==> config.mk <==
export PLATFORM = asap7
export DESIGN_NAME = cdp1802_uart
export DESIGN_NICKNAME = d
export VERILOG_FILES = /design/src/rtl/cdp1802_uart_pkg.sv /design/src/rtl/cdp1802_uart_rx.sv /design/src/rtl/cdp1802_uart.sv
export SDC_FILE = /design/constraint.sdc
export NUM_CORES = 1
export LEC_CHECK = 0
export BUFFER_PORTS_ARGS = -buffer_cell BUFx3_ASAP7_75t_R
export CORE_UTILIZATION = 61
export CORNER = BC
export DETAILED_ROUTE_END_ITERATION = 8
export PLACE_DENSITY = 0.82
export SLEW_MARGIN = 20
export SYNTH_ARGS = -nofsm -noshare
export SYNTH_HDL_FRONTEND = slang
export SYNTH_SLANG_ARGS = --single-unit
==> constraint.sdc <==
# times in ps, capacitances in fF
create_clock -name clock -period 290 [get_ports clock]
set_input_delay 29 -clock clock [delete_from_list [all_inputs] [get_ports clock]]
set_output_delay 29 -clock clock [all_outputs]
set_load 1 [all_outputs]
==> src/rtl/cdp1802_uart_pkg.sv <==
// cdp1802_uart_pkg: port numbers, status/EF bit positions and FSM states for the cdp1802 UART
package cdp1802_uart_pkg;
  localparam logic [2:0] PORT_DATA = 3'd1;
  localparam logic [2:0] PORT_STAT = 3'd2;
  localparam int ST_RX_AVAIL = 0;
  localparam int ST_TX_READY = 1;
  localparam int ST_RX_OVR = 2;
  localparam int ST_RX_FERR = 3;
  localparam int ST_TX_OVR = 4;
  localparam int EF_RX_AVAIL = 0;
  localparam int EF_TX_READY = 1;
  localparam int EF_RX_FERR = 2;
  typedef enum logic [1:0] {IDLE, START, DATA, STOP} fsm_e;
endpackage

==> src/rtl/cdp1802_uart_rx.sv <==
// cdp1802_uart_rx: 8N1 receiver with 2-flop synchroniser; emits byte with a valid or framing-error pulse
module cdp1802_uart_rx
  import cdp1802_uart_pkg::*;
#(
  parameter logic [15:0] CLKS_PER_BIT = 16'd868
) (
  input  logic       clock,
  input  logic       resetq,
  input  logic       uart_rx,
  output logic [7:0] data,
  output logic       valid,
  output logic       ferr
);
  fsm_e state, next;
  logic s1, s2, sp;
  logic [15:0] cnt;
  logic [2:0] idx;
  logic [7:0] shift;
  logic bit_end, half_end;
  assign bit_end = cnt == CLKS_PER_BIT - 16'd1;
  assign half_end = cnt == (CLKS_PER_BIT >> 1) - 16'd1;
  assign data = shift;
  always_ff @(posedge clock or negedge resetq)
    if (!resetq) state <= IDLE;
    else state <= next;
  // a start bit still high at its midpoint is treated as a glitch
  always_comb
    next = (state == IDLE)  ? ((sp && !s2) ? START : IDLE) :
           (state == START) ? (half_end ? (s2 ? IDLE : DATA) : START) :
           (state == DATA)  ? ((bit_end && idx == 3'd7) ? STOP : DATA) :
                              (bit_end ? IDLE : STOP);
  always_comb begin
    valid = state == STOP && bit_end && s2;
    ferr = state == STOP && bit_end && !s2;
  end
  always_ff @(posedge clock or negedge resetq)
    if (!resetq) begin
      {s1, s2, sp} <= 3'b111;
      cnt <= '0;
      idx <= '0;
      shift <= '0;
    end else begin
      {s1, s2, sp} <= {uart_rx, s1, s2};
      cnt <= (next != state || bit_end) ? 16'd0 : cnt + 16'd1;
      if (state == START) idx <= '0;
      else if (state == DATA && bit_end) idx <= idx + 3'd1;
      if (state == DATA && bit_end) shift <= {s2, shift[7:1]};
    end
endmodule

==> src/rtl/cdp1802_uart.sv <==
// cdp1802_uart: polled 8N1 UART on the cdp1802 I/O port (OUT1/INP1 data, OUT2 clear, INP2 status).
// Define CDP1802_UART_RXFIFO_EN for a 4-entry RX FIFO instead of a single holding register.
module cdp1802_uart
  import cdp1802_uart_pkg::*;
#(
  parameter logic [15:0] CLKS_PER_BIT = 16'd868
) (
  input  logic       clock,
  input  logic       resetq,
  input  logic [2:0] io_n,
  input  logic       io_inp,
  input  logic       io_out,
  input  logic [7:0] io_dout,
  output logic [7:0] io_din,
  output logic [3:0] ef,
  input  logic       uart_rx,
  output logic       uart_tx
);
  fsm_e tx_state, tx_next;
  logic [15:0] tx_cnt;
  logic [2:0] tx_idx;
  logic [7:0] tx_shift, tx_hold, rx_byte, rx_dout, stat;
  logic tx_full, tx_ovr, tx_bit_end, tx_load;
  logic rx_valid, rx_ferr_p, rx_avail, rx_pop, rx_push, rx_ovr_ev, rx_ovr, rx_ferr;
  logic wr_data, wr_clr, rd_data;
  assign wr_data = io_out && io_n == PORT_DATA;
  assign wr_clr = io_out && io_n == PORT_STAT;
  assign rd_data = io_inp && io_n == PORT_DATA;
  assign tx_bit_end = tx_cnt == CLKS_PER_BIT - 16'd1;
  // loading at end of STOP gives gap-free back-to-back frames
  assign tx_load = tx_full && (tx_state == IDLE || (tx_state == STOP && tx_bit_end));
  always_ff @(posedge clock or negedge resetq)
    if (!resetq) tx_state <= IDLE;
    else tx_state <= tx_next;
  always_comb
    tx_next = (tx_state == IDLE)  ? (tx_full ? START : IDLE) :
              (tx_state == START) ? (tx_bit_end ? DATA : START) :
              (tx_state == DATA)  ? ((tx_bit_end && tx_idx == 3'd7) ? STOP : DATA) :
                                    (tx_bit_end ? (tx_full ? START : IDLE) : STOP);
  always_comb
    uart_tx = (tx_state == START) ? 1'b0 : (tx_state == DATA) ? tx_shift[0] : 1'b1;
  always_ff @(posedge clock or negedge resetq)
    if (!resetq) begin
      tx_cnt <= '0;
      tx_idx <= '0;
      tx_shift <= '0;
      tx_hold <= '0;
      tx_full <= 1'b0;
      tx_ovr <= 1'b0;
      rx_ovr <= 1'b0;
      rx_ferr <= 1'b0;
    end else begin
      tx_cnt <= (tx_next != tx_state || tx_bit_end) ? 16'd0 : tx_cnt + 16'd1;
      if (tx_load) tx_idx <= '0;
      else if (tx_state == DATA && tx_bit_end) tx_idx <= tx_idx + 3'd1;
      if (tx_load) tx_shift <= tx_hold;
      else if (tx_state == DATA && tx_bit_end) tx_shift <= tx_shift >> 1;
      if (wr_data && (!tx_full || tx_load)) tx_hold <= io_dout;
      tx_full <= wr_data || (tx_full && !tx_load);
      tx_ovr <= (wr_data && tx_full && !tx_load) || (tx_ovr && !wr_clr);
      rx_ovr <= rx_ovr_ev || (rx_ovr && !wr_clr);
      rx_ferr <= rx_ferr_p || (rx_ferr && !wr_clr);
    end
  cdp1802_uart_rx #(.CLKS_PER_BIT(CLKS_PER_BIT)) u_rx (
    .clock  (clock),
    .resetq (resetq),
    .uart_rx(uart_rx),
    .data   (rx_byte),
    .valid  (rx_valid),
    .ferr   (rx_ferr_p)
  );
`ifdef CDP1802_UART_RXFIFO_EN
  logic [7:0] fifo [4];
  logic [1:0] wp, rp;
  logic [2:0] cnt;
  assign rx_avail = cnt != 3'd0;
  assign rx_pop = rd_data && rx_avail;
  assign rx_push = rx_valid && (cnt != 3'd4 || rx_pop);
  assign rx_ovr_ev = rx_valid && cnt == 3'd4 && !rx_pop;
  assign rx_dout = rx_avail ? fifo[rp] : 8'h00;
  always_ff @(posedge clock)
    if (rx_push) fifo[wp] <= rx_byte;
  always_ff @(posedge clock or negedge resetq)
    if (!resetq) begin
      wp <= '0;
      rp <= '0;
      cnt <= '0;
    end else begin
      if (rx_push) wp <= wp + 2'd1;
      if (rx_pop) rp <= rp + 2'd1;
      cnt <= cnt + {2'b0, rx_push} - {2'b0, rx_pop};
    end
`else
  logic [7:0] rx_hold;
  logic rx_full;
  assign rx_avail = rx_full;
  assign rx_pop = rd_data && rx_full;
  assign rx_push = rx_valid && (!rx_full || rx_pop);
  assign rx_ovr_ev = rx_valid && rx_full && !rx_pop;
  assign rx_dout = rx_hold;
  always_ff @(posedge clock or negedge resetq)
    if (!resetq) begin
      rx_hold <= '0;
      rx_full <= 1'b0;
    end else begin
      if (rx_push) rx_hold <= rx_byte;
      rx_full <= rx_push || (rx_full && !rx_pop);
    end
`endif
  always_comb begin
    stat = '0;
    stat[ST_RX_AVAIL] = rx_avail;
    stat[ST_TX_READY] = !tx_full;
    stat[ST_RX_OVR] = rx_ovr;
    stat[ST_RX_FERR] = rx_ferr;
    stat[ST_TX_OVR] = tx_ovr;
    io_din = (io_n == PORT_DATA) ? rx_dout : (io_n == PORT_STAT) ? stat : 8'h00;
    ef = '0;
    ef[EF_RX_AVAIL] = rx_avail;
    ef[EF_TX_READY] = !tx_full;
    ef[EF_RX_FERR] = rx_ferr;
  end
endmodule
# Word level (Yosys, flattened, before mapping)

Cells that the tools add are included.

$mul: 0
Div/mod/pow operators: 0
Magnitude comparators: 0
Eq/ne operators: 15
Bitwise logic cells: 0
Reduce and logical (&&, ||, !) cells: 45
$add $sub $neg: 4
Shifts and indexed selects: 0
Mux-type cells: 27

Operator list:

| kind                    | number |
|---|---|
| $add A16 B1 Y16 const B | 2 |
| $eq A16 B10 Y1 const B  | 2 |
| $mux W16                | 2 |
| $logic_and A1 B1 Y1     | 25 |
| $mux W8                 | 3 |
| $mux W2                 | 11 |
| $eq A16 B9 Y1 const B   | 1 |
| $mux W3                 | 4 |
| $logic_or A1 B1 Y1      | 10 |
| $eq A2 B2 Y1 const B    | 4 |
| $add A3 B1 Y3 const B   | 2 |
| $eq A3 B3 Y1 const B    | 2 |
| $logic_not A1 Y1        | 6 |
| $mux W1                 | 6 |
| $mux W5                 | 1 |
| $eq A2 B1 Y1 const B    | 2 |
| $logic_not A2 Y1        | 2 |
| $ne A2 B2 Y1            | 2 |
| $reduce_bool A2 Y1      | 2 |
| $eq A3 B1 Y1 const B    | 1 |
| $eq A3 B2 Y1 const B    | 1 |

ROM bits: 0
Bits in writable memories: 0
Flip-flop bits (word level): 82
Word-level logic and storage cells: 109
Memories: 0
Input port bits: 16
Latch bits: 0

# Depth between registers and ports, before layout

Gate-level depths: netlist of run 1.

Depth after elaboration: 9
Mapped depth: 8
Depth with buffers taken out: 5

# Hierarchy

From an unflattened synthesis of run 1, not the netlist that was laid out.

Cells, all modules: 412
Area total of the unflattened synthesis: 62.009 um2

By module, submodules not included:

| module          | sequential area each (um2) | cells each | area each (um2) | instances |
|---|---|---|---|---|
| cdp1802_uart    | 18.954                     | 257        | 38.506          | 1 |
| cdp1802_uart_rx | 12.131                     | 155        | 23.503          | 1 |

# Least setup slack after synthesis of run 1

Ideal clock, no wire load.

Kind: reg2reg
Start point: register u_rx.cnt[1]
End point: register u_rx.cnt[15]
Stages on the path, launching flop included: 7
Buffers on the path: 1
Arrival time: 224.9 ps
Required time: 275.3 ps
Setup slack: 50.5 ps
Library setup time: 14.7 ps
Path through: DFFASRHQNx1 -> BUFx6f -> OR5x1 -> OR5x2 -> OR5x1 -> XOR2x2 -> OA21x2

Word-level cells in the longest chain between the ends: 9
Elaborated cells between the ends (all ways): 13
Classes of those cells: add/sub: 1; eq/ne: 3; mux: 7; reduce/logical: 2

Ends and longest elaborated chain:

| item                     | RTL line              | source |
|---|---|---|
| start: declaration       | cdp1802_uart_rx.sv:16 | `logic [15:0] cnt;` |
| start signal: assignment | cdp1802_uart_rx.sv:44 | `cnt <= (next != state \|\| bit_end) ? 16'd0 : cnt + 16'd1;` |
| $eq A16 B10 Y1           | cdp1802_uart_rx.sv:20 | `assign bit_end = cnt == CLKS_PER_BIT - 16'd1;` |
| $logic_and A1 B1 Y1      | cdp1802_uart_rx.sv:30 | `(state == DATA) ? ((bit_end && idx == 3'd7) ? STOP : DATA) :` |
| $mux W1                  | cdp1802_uart_rx.sv:30 |  |
| $mux W2                  | cdp1802_uart_rx.sv:30 |  |
| $mux W2                  | cdp1802_uart_rx.sv:29 | `(state == START) ? (half_end ? (s2 ? IDLE : DATA) : START) :` |
| $mux W2                  | cdp1802_uart_rx.sv:28 | `next = (state == IDLE) ? ((sp && !s2) ? START : IDLE) :` |
| $ne A2 B2 Y1             | cdp1802_uart_rx.sv:44 |  |
| $logic_or A1 B1 Y1       | cdp1802_uart_rx.sv:44 |  |
| $mux W16 (*)             | cdp1802_uart_rx.sv:44 |  |

Every way passes the cells marked *; elsewhere a longest branch is shown, timed or not.
A chain may end at the register's enable or synchronous reset.

# Worst setup path in the final report of run 1

Same ends and word-level chain as after synthesis.

==> results of run 1 <==
what timing repair did:
item	in CTS	in global routing
hold buffers	12	0
endpoints found under the hold margin	50	0
setup buffers	0	0
placed cells by master (no fill, tap or decap), drive strengths merged, types with 2 or more instances in the layout:
| cell type | count |
|---|---|
| AND2 | 22 |
| AND3 | 21 |
| AND4 | 11 |
| AND5 | 2 |
| AO21 | 5 |
| AO211 | 8 |
| AO22 | 2 |
| AO32 | 2 |
| AOI21 | 28 |
| BUF | 54 |
| DFFASRHQN | 82 |
| INV | 52 |
| NAND2 | 22 |
| NAND3 | 3 |
| NOR2 | 13 |
| OA21 | 30 |
| OA211 | 12 |
| OA31 | 2 |
| OAI21 | 16 |
| OAI22 | 5 |
| OR2 | 12 |
| OR3 | 14 |
| OR4 | 19 |
| OR5 | 7 |
| TIEHI | 82 |
| XNOR2 | 5 |
| XOR2 | 10 |
worst max-delay path, cell delays in order, from the launching register on:
cell and delay [ps]:
DFFASRHQNx1 63, OR5x1 50, OR5x2 51, OR5x1 36, XOR2x2 25, OA21x2 15
layer usage:
| layer | wire length [microns] | up-vias |
|---|---|---|
| M1 | - | 1636 |
| M2 | 364 | 2413 |
| M3 | 575 | 235 |
| M4 | 84 | 37 |
| M5 | 35 | 0 |
| M6 | 0 | 0 |
| M7 | 0 | - |
synth_stat cells, drive strengths merged (7+ instances only):
| cell type | n | area share, % |
|---|---|---|
| OR5 | 7 | 1.3 |
| AND2 | 22 | 2.9 |
| NAND2 | 22 | 2.9 |
| OA21 | 30 | 4.7 |
| AND4 | 11 | 1.7 |
| AOI21 | 28 | 5.0 |
| NOR2 | 13 | 1.8 |
| OAI21 | 16 | 2.8 |
| AO211 | 8 | 2.8 |
| INV | 48 | 3.2 |
| OA211 | 12 | 2.1 |
| OR3 | 14 | 2.1 |
| OR4 | 19 | 3.0 |
| XOR2 | 10 | 2.4 |
| AND3 | 21 | 2.8 |
| DFFASRHQN | 82 | 47 |
| BUF | 21 | 2.6 |
| OR2 | 12 | 1.6 |
state kept, by name (all words and copies together) (netlist names), 2 cells and up:
register    flops
rx_dout         8
u_rx.cnt       16
u_rx.data       8
tx_cnt         16
tx_shift        8
tx_hold         8
tx_state        2
tx_idx          3
u_rx.idx        3
u_rx.state      2
cell families after synthesis:
logic type	Yosys count	synth area share (%)
other	2	0.134
XOR/XNOR	15	3.67
buffers and inverters	69	5.83
AO/OA/AOI/OAI	113	21.4
AND/OR/NAND/NOR	147	21.5
flip-flops	82	47.4
per-stage QoR:
step | cell area, sq um | utilization [%]
after floorplan | 69.1 | -
after global placement | 72.3 | 68.3
after detailed placement | 72.3 | 68.3
after CTS | 74.4 | 70.3
after global routing | 74.4 | 70.3
final | 74.4 | 70.3
area by class of cell:
class	instances	area, sq um	area share (%)
inverters	48	2.10	2.82
clock inverters	4	0.321	0.431
well taps	76	2.22	2.98
flip-flops and latches	82	31.1	41.8
multi-input cells	275	30.5	41.1
clock buffers	11	0.904	1.22
tie cells	83	3.63	4.88
repair buffers	43	3.59	4.82
final timing paths:
| path | start | end | slack, ps | cells past startpoint |
|---|---|---|---|---|
| min in group clock | io_dout[3] | tx_hold[3] | 12 | 4 |
| max in group asynchronous | resetq | u_rx.data[7] | 211 | 3 |
| max reg2reg | u_rx.cnt[1] | u_rx.cnt[15] | 36 | 5 |
| max | u_rx.cnt[1] | u_rx.cnt[15] | 36 | 5 |
| min reg2reg | u_rx.s1 | u_rx.s2 | 32 | 1 |
| min | resetq | tx_shift[7] | 2 | 2 |
power by group:
part | total [uW] | leakage [uW] | switching, uW | internal [uW]
registers | 517 | 0.00907 | 77.4 | 440
clock network | 216 | 0.000815 | 146 | 70.1
logic | 372 | 0.0264 | 192 | 180
==> flow_metrics.env, run 1 <==
export IMPL_h_tree_depth=3
export IMPL_pin_count=29
export IMPL_cts_resized_gates=0
export IMPL_layout_cells_non_filler=622
export IMPL_num_fill_cells=527
export IMPL_routed_wl_microns=1060
export IMPL_grtUsagem3_pct=19.2
export IMPL_gr_usage_m2_pct=19.8
export IMPL_post_drt_via_cell_ratio=6.95
export IMPL_synth_cell_types=38
export IMPL_busiest_layer="M2"
export IMPL_wl_per_cell_microns=1.70
export IMPL_ys_warn_count=1
export IMPL_crit_required_ps=324
export IMPL_yosysSeqAreaShare_pct=47.4
export IMPL_setup_ws_ps=36.4
export IMPL_pre_cts_ws_ps=41.3
export IMPL_drt_initial_drc_count=129
export IMPL_cp_end_kind="flop"
export IMPL_nets=558
export IMPL_postSynthAreaPerCell_sq_um=0.153
export IMPL_holdWs_ps=2.08
export IMPL_drive_gt1_share_pct=30.8
export IMPL_hold_class="primary input to async pin"
export IMPL_ant_nets=0
export IMPL_area_growth_pct=13.5
export IMPL_cts_tree="built"
export IMPL_cp_start_kind="flop"
export IMPL_cts_buffer_depth=2
export IMPL_finalCritPeriodShare_pct=87.5
export IMPL_die_area_sq_um=153
export IMPL_maxSlewHeadroom_pct=63.3
export IMPL_cts_sinks=82
export IMPL_grt_use_m4_pct=1.82
export IMPL_grt_max_degree=49
export IMPL_rows=38
export IMPL_rsz0062_at_grt="no"
export IMPL_grt_pass1_wl_microns=1820
export IMPL_antennaDiodeCount=0
export IMPL_place_gp_congestion=0.533
export IMPL_die_x_microns=12.4
export IMPL_total_power_uw=1110
export IMPL_ir_worst_vdd_v=0.00785
export IMPL_syn_area_sq_um=65.5
export IMPL_track_usage_pct=8.97
export IMPL_max_cap_violations=0
export IMPL_clock_root_buffer="BUFx2"
export IMPL_synth_ff_type="DFFASRHQNx1"
export IMPL_synth_cells=428
export IMPL_port_buffer_count=27
export IMPL_path_clk_slew_ps=28
export IMPL_tightest_slew_ps=118
export IMPL_die_y_microns=12.4
export IMPL_fin_crit_ps=254
export IMPL_insertion_delay_ps=48
export IMPL_core_area_sq_um=106
export IMPL_power_density_nw_per_um2=14900
export IMPL_setup_tns_ps=0
export IMPL_async_reset_ff_share_pct=100
export IMPL_final_max_slew_viol_count=0
export IMPL_crit_arrival_ps=288
export IMPL_skew_ps=4.26
export IMPL_dr_pass1_iters=4
export IMPL_num_vias=4321
export IMPL_dp_cells=595
export IMPL_hold_viol=0
export IMPL_final_setup_viol_count=0
export IMPL_start_util_pct=61.9
export IMPL_outcome="finished clean"
export IMPL_overflow=0
export IMPL_synth_seq_cells=82
export IMPL_drc=0
export IMPL_path_class="flop to flop"
export IMPL_critPathMaxFanout=7
export IMPL_grt_pass1_vias=4037
export IMPL_p_leak_uw=0.0363
export IMPL_place_hpwl_microns=795
export IMPL_cts_inserted_buffers=9
export IMPL_max_freq_mhz=3940
Note: power is estimated with default switching activity, not from simulation.
==> run 2, diff against run 1 <==
- REMOVE_ABC_BUFFERS: unset -> 1
==> flow_metrics.env, run 2 (same netlist as run 1, synthesis figures left out) <==
export IMPL_ant_nets=0
export IMPL_cp_end_kind="flop"
export IMPL_die_y_microns=12.4
export IMPL_cpPeakStageDelay_ps=64
export IMPL_p_leak_uw=0.0367
export IMPL_die_x_microns=12.4
export IMPL_setup_tns_ps=0
export IMPL_final_cell_mix="DFFASRHQNx1, TIEHIx1, INVx1"
export IMPL_startpoint="u_rx.cnt[1]"
export IMPL_grt_pass1_wl_microns=1840
export IMPL_max_cap_violations=0
export IMPL_track_usage_pct=9.11
export IMPL_grt_max_degree=59
export IMPL_power_density_nw_per_um2=15400
export IMPL_clock_root_buffer="BUFx2"
export IMPL_pwr_share_comb_pct=32.2
export IMPL_post_drt_via_cell_ratio=7.04
export IMPL_start_util_pct=61.9
export IMPL_drive_gt1_share_pct=30.8
export IMPL_top_regs="tx_cnt: 16 flops, u_rx.cnt: 16 flops"
export IMPL_area_growth_pct=14.7
export IMPL_crit_required_ps=326
export IMPL_cp_cell_sequence="OR5x1, OR5x2, OR5x1, XOR2x2, OA21x2"
export IMPL_cts_resized_gates=0
export IMPL_cp_top_family="simple AND/OR/NAND/NOR gates"
export IMPL_path_clk_slew_ps=32
export IMPL_final_max_slew_viol_count=0
export IMPL_drt_initial_drc_count=136
export IMPL_seqPwrFrac_pct=44.7
export IMPL_cp_num_buf_inv=0
export IMPL_ir_worst_vdd_v=0.00752
export IMPL_drc=0
export IMPL_insertion_delay_ps=49
export IMPL_sw_frac_of_total_pct=37.5
export IMPL_hold_viol=0
export IMPL_cts_inserted_buffers=9
export IMPL_outcome="finished clean"
export IMPL_clockPowerShare_pct=23.1
export IMPL_power_switching_uw=434
export IMPL_crit_arrival_ps=292
export IMPL_hold_class="primary input to async pin"
export IMPL_max_freq_mhz=3920
export IMPL_path_class="flop to flop"
export IMPL_pin_count=29
export IMPL_nets=557
export IMPL_tightest_slew_ps=149
export IMPL_cts_tree="built"
export IMPL_dr_pass1_iters=4
export IMPL_h_tree_depth=3
export IMPL_maxSlewHeadroom_pct=53.4
export IMPL_wl_per_cell_microns=1.75
export IMPL_place_gp_congestion=0.559
export IMPL_fin_crit_ps=255
export IMPL_routed_wl_microns=1090
export IMPL_p_int_uw=724
export IMPL_final_setup_viol_count=0
export IMPL_num_vias=4380
export IMPL_overflow=0
export IMPL_rows=38
export IMPL_place_hpwl_microns=795
export IMPL_slowest_stage="DFFASRHQNx1"
export IMPL_core_area_sq_um=106
export IMPL_place_area_sq_um=72.2
export IMPL_cp_start_kind="flop"
export IMPL_die_area_sq_um=153
export IMPL_skew_ps=4.49
export IMPL_critPathMaxFanout=7
export IMPL_cts_buffer_depth=2
export IMPL_port_buffer_count=27
export IMPL_rsz0062_at_grt="no"
export IMPL_finalCritPeriodShare_pct=88.0
export IMPL_cts_sinks=82
export IMPL_r2r_start="u_rx.cnt[1]"
export IMPL_antennaDiodeCount=0
export IMPL_total_power_uw=1160
export IMPL_path_common_cell="OR5x1"
export IMPL_grt_pass1_vias=4072
export IMPL_fin_area_sq_um=75.2
run 2: cell count changes in the layout (fill, tap and decap cells not counted):
cell	previous run	this run
BUFx12	0	2
BUFx3	31	29
INVx3	3	1
BUFx2	22	21
BUFx6f	0	1
BUFx8	1	0
CKINVDCx5p33	0	1
CKINVDCx6p67	0	1
INVx4	0	1
run 2: final timing paths:
check	end	slack [ps]	depth (start not counted)
max in group asynchronous	u_rx.sp	213	2
worst max register to register	u_rx.cnt[15]	35	5
worst min register to register	u_rx.s2	33	1
worst min-delay path	tx_hold[0]	3	2
worst max-delay path	u_rx.cnt[15]	35	5
min in group clock	tx_hold[1]	10	4
run 2: stage by stage:
step           hold WS (ps)  utilization [%]  worst slack (ps)  cells
2_1_floorplan          3.21                -              46.6    488
3_3_place_gp           29.2             68.3              44.5    594
3_5_place_dp           29.3             68.3              41.5    594
4_1_cts                7.70             71.0              35.5    622
5_1_grt                5.39             71.0              28.4    622
6_report               2.58             71.0              34.7    622
run 2: timing repair:
item                                   4_1_cts  5_1_grt
endpoints found under the hold margin       31        0
hold buffers                                12        0
setup buffers                                0        0
run 2: worst reg2reg max path: cells and delay by family (launching register included):
kind / cells / stage delay (ps)
AO/OA/AOI/OAI: 1 / 15
flip-flops: 1 / 64
AND/OR/NAND/NOR: 3 / 139
XOR/XNOR: 1 / 26
run 2: layer usage:
metal	GRT usage, %	up-vias	part of all wire (%)	wire length [microns]
M7	0	-	0	0
M3	19.1	253	53	576
M5	2.48	0	2.6	28
M2	20.8	2463	35	383
M4	2.29	29	9.0	98
M6	0	0	0	0
M1	-	1635	-	-
run 2: final cells by class:
class                   count  area, sq um
multi-input cells         275         30.5
tie cells                  83         3.63
fillers                   517         30.6
flip-flops and latches     82         31.1
well taps                  76         2.22
clock buffers              11         1.12
clock inverters             5        0.933
repair buffers             42         3.56
inverters                  48         2.10
run 2: power by group through the flow:
stage	clock, uW	combinational, uW	sequential, uW
after detailed placement	0	366	528
after floorplan	0	304	522
after CTS	270	372	517
after global routing	284	392	523
final	268	373	518
after global placement	0	361	526
